### src/rtl/int_dot_mac.sv
// rtl/int_dot_mac.sv - pipelined integer dot-product accumulator with saturation and valid/ready flow control
module int_dot_mac #(
    parameter int LANES   = 64,
    parameter int ELEM_W  = 4,
    parameter int ACC_W   = 24,
    parameter int SCALE_W = 8
) (
    input  logic                      clk,
    input  logic                      rst,
    input  logic                      in_valid,
    output logic                      in_ready,
    input  logic [LANES*ELEM_W-1:0]   in_a,
    input  logic [LANES*ELEM_W-1:0]   in_b,
    input  logic                      in_signed,
    input  logic                      in_first,
    input  logic                      in_last,
    input  logic [SCALE_W-1:0]        in_a_scale,
    input  logic [SCALE_W-1:0]        in_b_scale,
    output logic                      out_valid,
    input  logic                      out_ready,
    output logic [ACC_W-1:0]          out_acc,
    output logic                      out_sat,
    output logic [SCALE_W-1:0]        out_a_scale,
    output logic [SCALE_W-1:0]        out_b_scale
);
    localparam int LOG2_L = $clog2(LANES);
    localparam int PROD_W = 2 * ELEM_W;
    localparam int SUM_W  = PROD_W + LOG2_L;

    logic w_adv, w_accept;
    assign w_adv    = !(out_valid && !out_ready);
    assign in_ready = w_adv && !rst;
    assign w_accept = in_valid && in_ready;

    // Group mode/scales are taken from the first beat; later beats reuse the latched copy.
    logic               r_grp_signed;
    logic [SCALE_W-1:0] r_grp_a_scale, r_grp_b_scale;
    logic               w_mode;
    logic [SCALE_W-1:0] w_a_scale, w_b_scale;
    assign w_mode    = in_first ? in_signed  : r_grp_signed;
    assign w_a_scale = in_first ? in_a_scale : r_grp_a_scale;
    assign w_b_scale = in_first ? in_b_scale : r_grp_b_scale;

    logic [PROD_W-1:0] w_prod [LANES];
    logic [PROD_W-1:0] w_ea, w_eb;
    always_comb begin
        w_ea = '0;
        w_eb = '0;
        for (int j = 0; j < LANES; j++) begin
            w_ea = {{ELEM_W{w_mode & in_a[j*ELEM_W+ELEM_W-1]}}, in_a[j*ELEM_W +: ELEM_W]};
            w_eb = {{ELEM_W{w_mode & in_b[j*ELEM_W+ELEM_W-1]}}, in_b[j*ELEM_W +: ELEM_W]};
            w_prod[j] = w_ea * w_eb;
        end
    end

    logic               r_s1_valid, r_s1_first, r_s1_last, r_s1_signed;
    logic [SCALE_W-1:0] r_s1_a_scale, r_s1_b_scale;
    logic [PROD_W-1:0]  r_s1_prod [LANES];

    logic [SUM_W-1:0] w_sum;
    always_comb begin
        w_sum = '0;
        for (int j = 0; j < LANES; j++)
            w_sum = w_sum + {{LOG2_L{r_s1_signed & r_s1_prod[j][PROD_W-1]}}, r_s1_prod[j]};
    end

    logic               r_s2_valid, r_s2_first, r_s2_last, r_s2_signed;
    logic [SCALE_W-1:0] r_s2_a_scale, r_s2_b_scale;
    logic [ACC_W-1:0]   r_s2_sum;
    logic [ACC_W-1:0]   r_acc;
    logic               r_sticky;

    // One guard bit is enough to detect overflow of a single ACC_W-bit addition.
    logic [ACC_W:0]   w_acc_ext, w_sum_ext, w_next;
    logic             w_ovf, w_sticky;
    logic [ACC_W-1:0] w_clamp, w_sat_val;
    always_comb begin
        w_acc_ext = {r_s2_signed & r_acc[ACC_W-1], r_acc};
        w_sum_ext = {r_s2_signed & r_s2_sum[ACC_W-1], r_s2_sum};
        w_next    = r_s2_first ? w_sum_ext : w_acc_ext + w_sum_ext;
        if (r_s2_signed) begin
            w_ovf   = w_next[ACC_W] ^ w_next[ACC_W-1];
            w_clamp = w_next[ACC_W] ? {1'b1, {(ACC_W-1){1'b0}}} : {1'b0, {(ACC_W-1){1'b1}}};
        end else begin
            w_ovf   = w_next[ACC_W];
            w_clamp = {ACC_W{1'b1}};
        end
        w_sat_val = w_ovf ? w_clamp : w_next[ACC_W-1:0];
        w_sticky  = (r_s2_first ? 1'b0 : r_sticky) | w_ovf;
    end

    always_ff @(posedge clk) begin
        if (rst) begin
            r_grp_signed  <= 1'b0;
            r_grp_a_scale <= '0;
            r_grp_b_scale <= '0;
            r_s1_valid    <= 1'b0;
            r_s2_valid    <= 1'b0;
            r_acc         <= '0;
            r_sticky      <= 1'b0;
            out_valid     <= 1'b0;
            out_acc       <= '0;
            out_sat       <= 1'b0;
            out_a_scale   <= '0;
            out_b_scale   <= '0;
        end else if (w_adv) begin
            if (w_accept && in_first) begin
                r_grp_signed  <= in_signed;
                r_grp_a_scale <= in_a_scale;
                r_grp_b_scale <= in_b_scale;
            end
            r_s1_valid   <= w_accept;
            r_s1_first   <= in_first;
            r_s1_last    <= in_last;
            r_s1_signed  <= w_mode;
            r_s1_a_scale <= w_a_scale;
            r_s1_b_scale <= w_b_scale;
            r_s1_prod    <= w_prod;

            r_s2_valid   <= r_s1_valid;
            r_s2_first   <= r_s1_first;
            r_s2_last    <= r_s1_last;
            r_s2_signed  <= r_s1_signed;
            r_s2_a_scale <= r_s1_a_scale;
            r_s2_b_scale <= r_s1_b_scale;
            r_s2_sum     <= {{(ACC_W-SUM_W){r_s1_signed & w_sum[SUM_W-1]}}, w_sum};

            if (r_s2_valid) begin
                r_acc    <= w_sat_val;
                r_sticky <= w_sticky;
            end
            // With adv high, a pending result is being consumed this cycle.
            if (r_s2_valid && r_s2_last) begin
                out_valid   <= 1'b1;
                out_acc     <= w_sat_val;
                out_sat     <= w_sticky;
                out_a_scale <= r_s2_a_scale;
                out_b_scale <= r_s2_b_scale;
            end else begin
                out_valid   <= 1'b0;
            end
        end
    end
endmodule

### config.mk
export PLATFORM = ihp-sg13g2
export DESIGN_NAME = int_dot_mac
export DESIGN_NICKNAME = d
export VERILOG_FILES = /design/src/rtl/int_dot_mac.sv
export SDC_FILE = /design/constraint.sdc
export NUM_CORES = 2
export LEC_CHECK = 0
export CORE_AREA = 22 22 819 822
export CTS_CLUSTER_DIAMETER = 60
export DETAILED_ROUTE_END_ITERATION = 12
export DIE_AREA = 0 0 841 844
export DONT_BUFFER_PORTS = 1
export PLACE_DENSITY_LB_ADDON = 0.25
export SYNTH_ARGS = -nofsm -noshare
export SYNTH_HDL_FRONTEND = slang
export SYNTH_SLANG_ARGS = --single-unit
export TNS_END_PERCENT = 50
### constraint.sdc
create_clock -name clk -period 4.8 [get_ports clk]
set_input_delay 0.48 -clock clk [delete_from_list [all_inputs] [get_ports clk]]
set_output_delay 0.48 -clock clk [all_outputs]
set_load 0.03 [all_outputs]
==> run_results.csv <==
group,metric,value,unit
global_routing,grt_max_degree,39,
timing,min_period,4.74,ns
cts,root_buffer,"buf_16",
logic_synthesis,synth_ff_type,"dfrbpq_1",
global_routing,grt_overflow,0,
finish,drive_above_1_share,2.57,%
route,remaining_drc_errors,0,
route,wl_per_cell,29.2,um
floorplan,rows,211,
timing,rsz0062_at_grt,"true",
logic_synthesis,syn-cell-area,177000,um^2
cts,path_clk_slew,0.02,ns
timing,drv_fanout,2,
floorplan,io_pins,578,
setup_path,crit_type,"reg -> reg",
setup_path,cp_common_cell,"o21ai_1",
route,final_antenna_net_count,0,
setup_path,worst_r2r_path_depth,34,
setup_path,cp_max_fo,6,
setup_path,r2r_slack,0.06,ns
logic_synthesis,synth_xor_area_share,20.6,%
setup_path,cp-end-kind,"flip-flop",
route,routed_wl,457,mm
run,max_cap_viol_count,0,
timing,setup_ws,0.0580,ns
finish,nets,16100,
finish,area_growth,3.04,%
logic_synthesis,avgSynthCellArea,11.0,um^2
cts,clock_latency,0.46,ns
route,firstDrtPassIters,5,
route,vias,95800,
logic_synthesis,seq_area_frac_synth,18.0,%
logic_synthesis,synth_comb_area_leader,"simple AND/OR/NAND/NOR gates",
global_routing,antenna_found_initial,7,
placement,pre_cts_slack,-0.157,ns
timing,worstMarginPinSlew,0.619,ns
cts,clock-sinks,651,
floorplan,start_util,27.9,%
route,drt_first_iter_violations,4889,
global_routing,use_metal3,13.7,%
timing,relSlewSlack,75.3,%
global_routing,grt_pass1_wl,666,mm
cts,cts_tree,"done",
run_status,status,"finished with violations",
hold_path,min_to,"r_s1_prod[408]",
timing,finalSetupViolations,0,
timing,fin_skew,0.0303,ns
global_routing,top_usage_layer,"Metal2",
placement,numPlacedInstances,15200,
hold_path,hold_depth,2,
setup_path,arrival,5.04,ns
global_routing,groute.usage.overall,7.94,%
logic_synthesis,synth_compound_area_share,22.5,%
logic_synthesis,synthesis.instances,16100,
floorplan,die_x,841,um
timing,max_freq,211,MHz
logic_synthesis,synth-seq-cells,651,
placement,post-dp-hpwl,379,mm
global_routing,gr-usage-metal2,18.3,%
cts,cts_made_buffers,175,
global_routing,grt_pass1_vias,92500,
hold_path,hp-class,"in -> reg",
cts,clock_path_buffers,4,
cts,h-tree-depth,5,
timing,fin_tns_setup,0,ns
placement,portBuffers,0,
setup_path,reg2reg_to,"r_s2_sum[13]",
setup_path,worstReg2RegStart,"r_s1_prod[497]",
logic_synthesis,synthSimpleGateAreaFrac,27.6,%
setup_path,critPathSlowestCell,"dfrbpq_1",
timing,hold_violations,0,
timing,min_period_over_period,98.8,%
hold_path,worstHoldStart,"in_b[48]",
timing,slew_violations,0,
finish,final_cells,15700,
floorplan,nWellTaps,0,
floorplan,die_h,844,um
setup_path,worstPathRequired,5.10,ns
logic_synthesis,synth_cell_type_count,35,
logic_synthesis,synthMuxAreaShare,0.584,%
floorplan,core_area,636000,um^2
logic_synthesis,ys_warn_count,1,
setup_path,max_stage_delay,0.22,ns
route,drt-vias-per-instance,6.11,
floorplan,dieArea,710000,um^2
global_routing,grtUsagemetal4,0.0604,%
placement,globalplace.congestion,0.507,
run_status,violations,"max-fanout violations",
setup_path,cp-start-kind,"flip-flop",
## routing by layer
layer	wire (um)	share of wire [%]
Metal4	9900	2.2
Metal5	105	0.023
Metal3	214000	47
Metal2	233000	51
## registers in the layout, indices dropped and copies added, names as in the netlist
signal / cells
r_s1_signed: 1
r_grp_b_scale: 8
out_sat: 1
r_sticky: 1
out_valid: 1
out_b_scale: 8
out_acc: 24
r_s1_last: 1
r_s1_first: 1
r_s1_a_scale: 8
r_grp_a_scale: 8
r_s2_sum: 15
r_s2_valid: 1
r_s1_prod: 512
r_s2_last: 1
out_a_scale: 8
r_s1_b_scale: 8
r_grp_signed: 1
r_s2_a_scale: 8
r_s2_b_scale: 8
r_acc: 24
r_s2_first: 1
r_s2_signed: 1
r_s1_valid: 1
## placed cells by master (no fill, tap or decap), types with 541 or more instances in the layout
cell type,synthesis,layout
a21oi_1,1005,995
buf_1,1873,594
dfrbpq_1,651,633
inv_1,654,670
nand2_1,2485,2483
nand3_1,541,541
nor2_1,1323,1314
o21ai_1,2320,2320
tiehi,1,651
xnor2_1,1958,1958
xor2_1,559,559
## cell type report
| cell class | count | area [um^2] |
|---|---|---|
| inverter | 654 | 3560 |
| tie | 651 | 4720 |
| antenna | 13 | 70.8 |
| clock inverter | 44 | 330 |
| sequential | 651 | 31900 |
| timing repair buffer | 741 | 6330 |
| fill | 44400 | 453000 |
| multi-input combinational | 12700 | 127000 |
| clock buffer | 207 | 9060 |
## timing repair
| item | in CTS | in global routing |
|---|---|---|
| endpoints found under the hold margin | 59 | 14 |
| gates resized for setup | 9 | 48 |
| setup buffers | 40 | 75 |
| endpoints found under the setup margin | 4 | 21 |
| hold buffers | 31 | 21 |
| pin swaps | 45 | 122 |
## worst max-delay path by stage
stage | start | endpoint | cells past startpoint
after global routing | r_s1_prod[353] | r_s2_sum[13] | 32
after floorplan | r_s1_prod[56] | r_s2_sum[14] | 39
after detailed placement | r_s1_prod[257] | r_s2_sum[14] | 30
after CTS | r_s1_prod[473] | r_s2_sum[14] | 32
after global placement | r_s1_prod[330] | r_s2_sum[14] | 30
final | r_s1_prod[497] | r_s2_sum[13] | 34
## kinds of logic after synthesis
logic type / Yosys count
buffers and inverters: 2697
other: 1
DFF: 651
xor gates and xnor gates: 2517
AOI/OAI and AO/OA: 4111
muxes: 57
and+or+nand+nor: 6030
## per-stage QoR
stage	util (%)	area, um^2	hold WS [ns]
after floorplan	-	182000	0.263
after global placement	26.9	171000	0.271
after detailed placement	26.9	171000	0.274
after CTS	28.5	181000	0.000436
after global routing	28.7	182000	0.000953
final	28.7	183000	0.155
## worst max-delay path, delay by kind of cell (launching register included)
family / cells / cell delay [ns]
flops: 1 / 0.22
simple gates: 6 / 0.89
buf+inv: 6 / 0.61
compound gates: 14 / 1.69
xor+xnor: 8 / 1.21
## synth_stat cells (11+ instances only)
master	number	share of area (%)
a21o_1	293	2.1
a21oi_1	1005	5.1
a21oi_2	11	0.090
a221oi_1	178	1.5
a22oi_1	303	1.9
and2_1	265	1.4
and3_1	39	0.28
and4_1	18	0.15
buf_1	1873	7.7
buf_2	142	0.73
buf_4	24	0.20
dfrbpq_1	651	18
inv_1	654	2.0
mux2_1	57	0.58
nand2_1	2485	10
nand2b_1	402	2.1
nand3_1	541	2.8
nand3b_1	96	0.69
nand4_1	106	0.65
nor2_1	1323	5.4
nor2b_1	258	1.3
nor3_1	248	1.3
nor4_1	16	0.098
o21ai_1	2320	12
or2_1	176	0.90
or3_1	32	0.23
or4_1	16	0.13
xnor2_1	1958	16
xor2_1	559	4.6
Power is not shown: default switching activity piles up to over one toggle a cycle in this logic, so the estimate is an artifact.
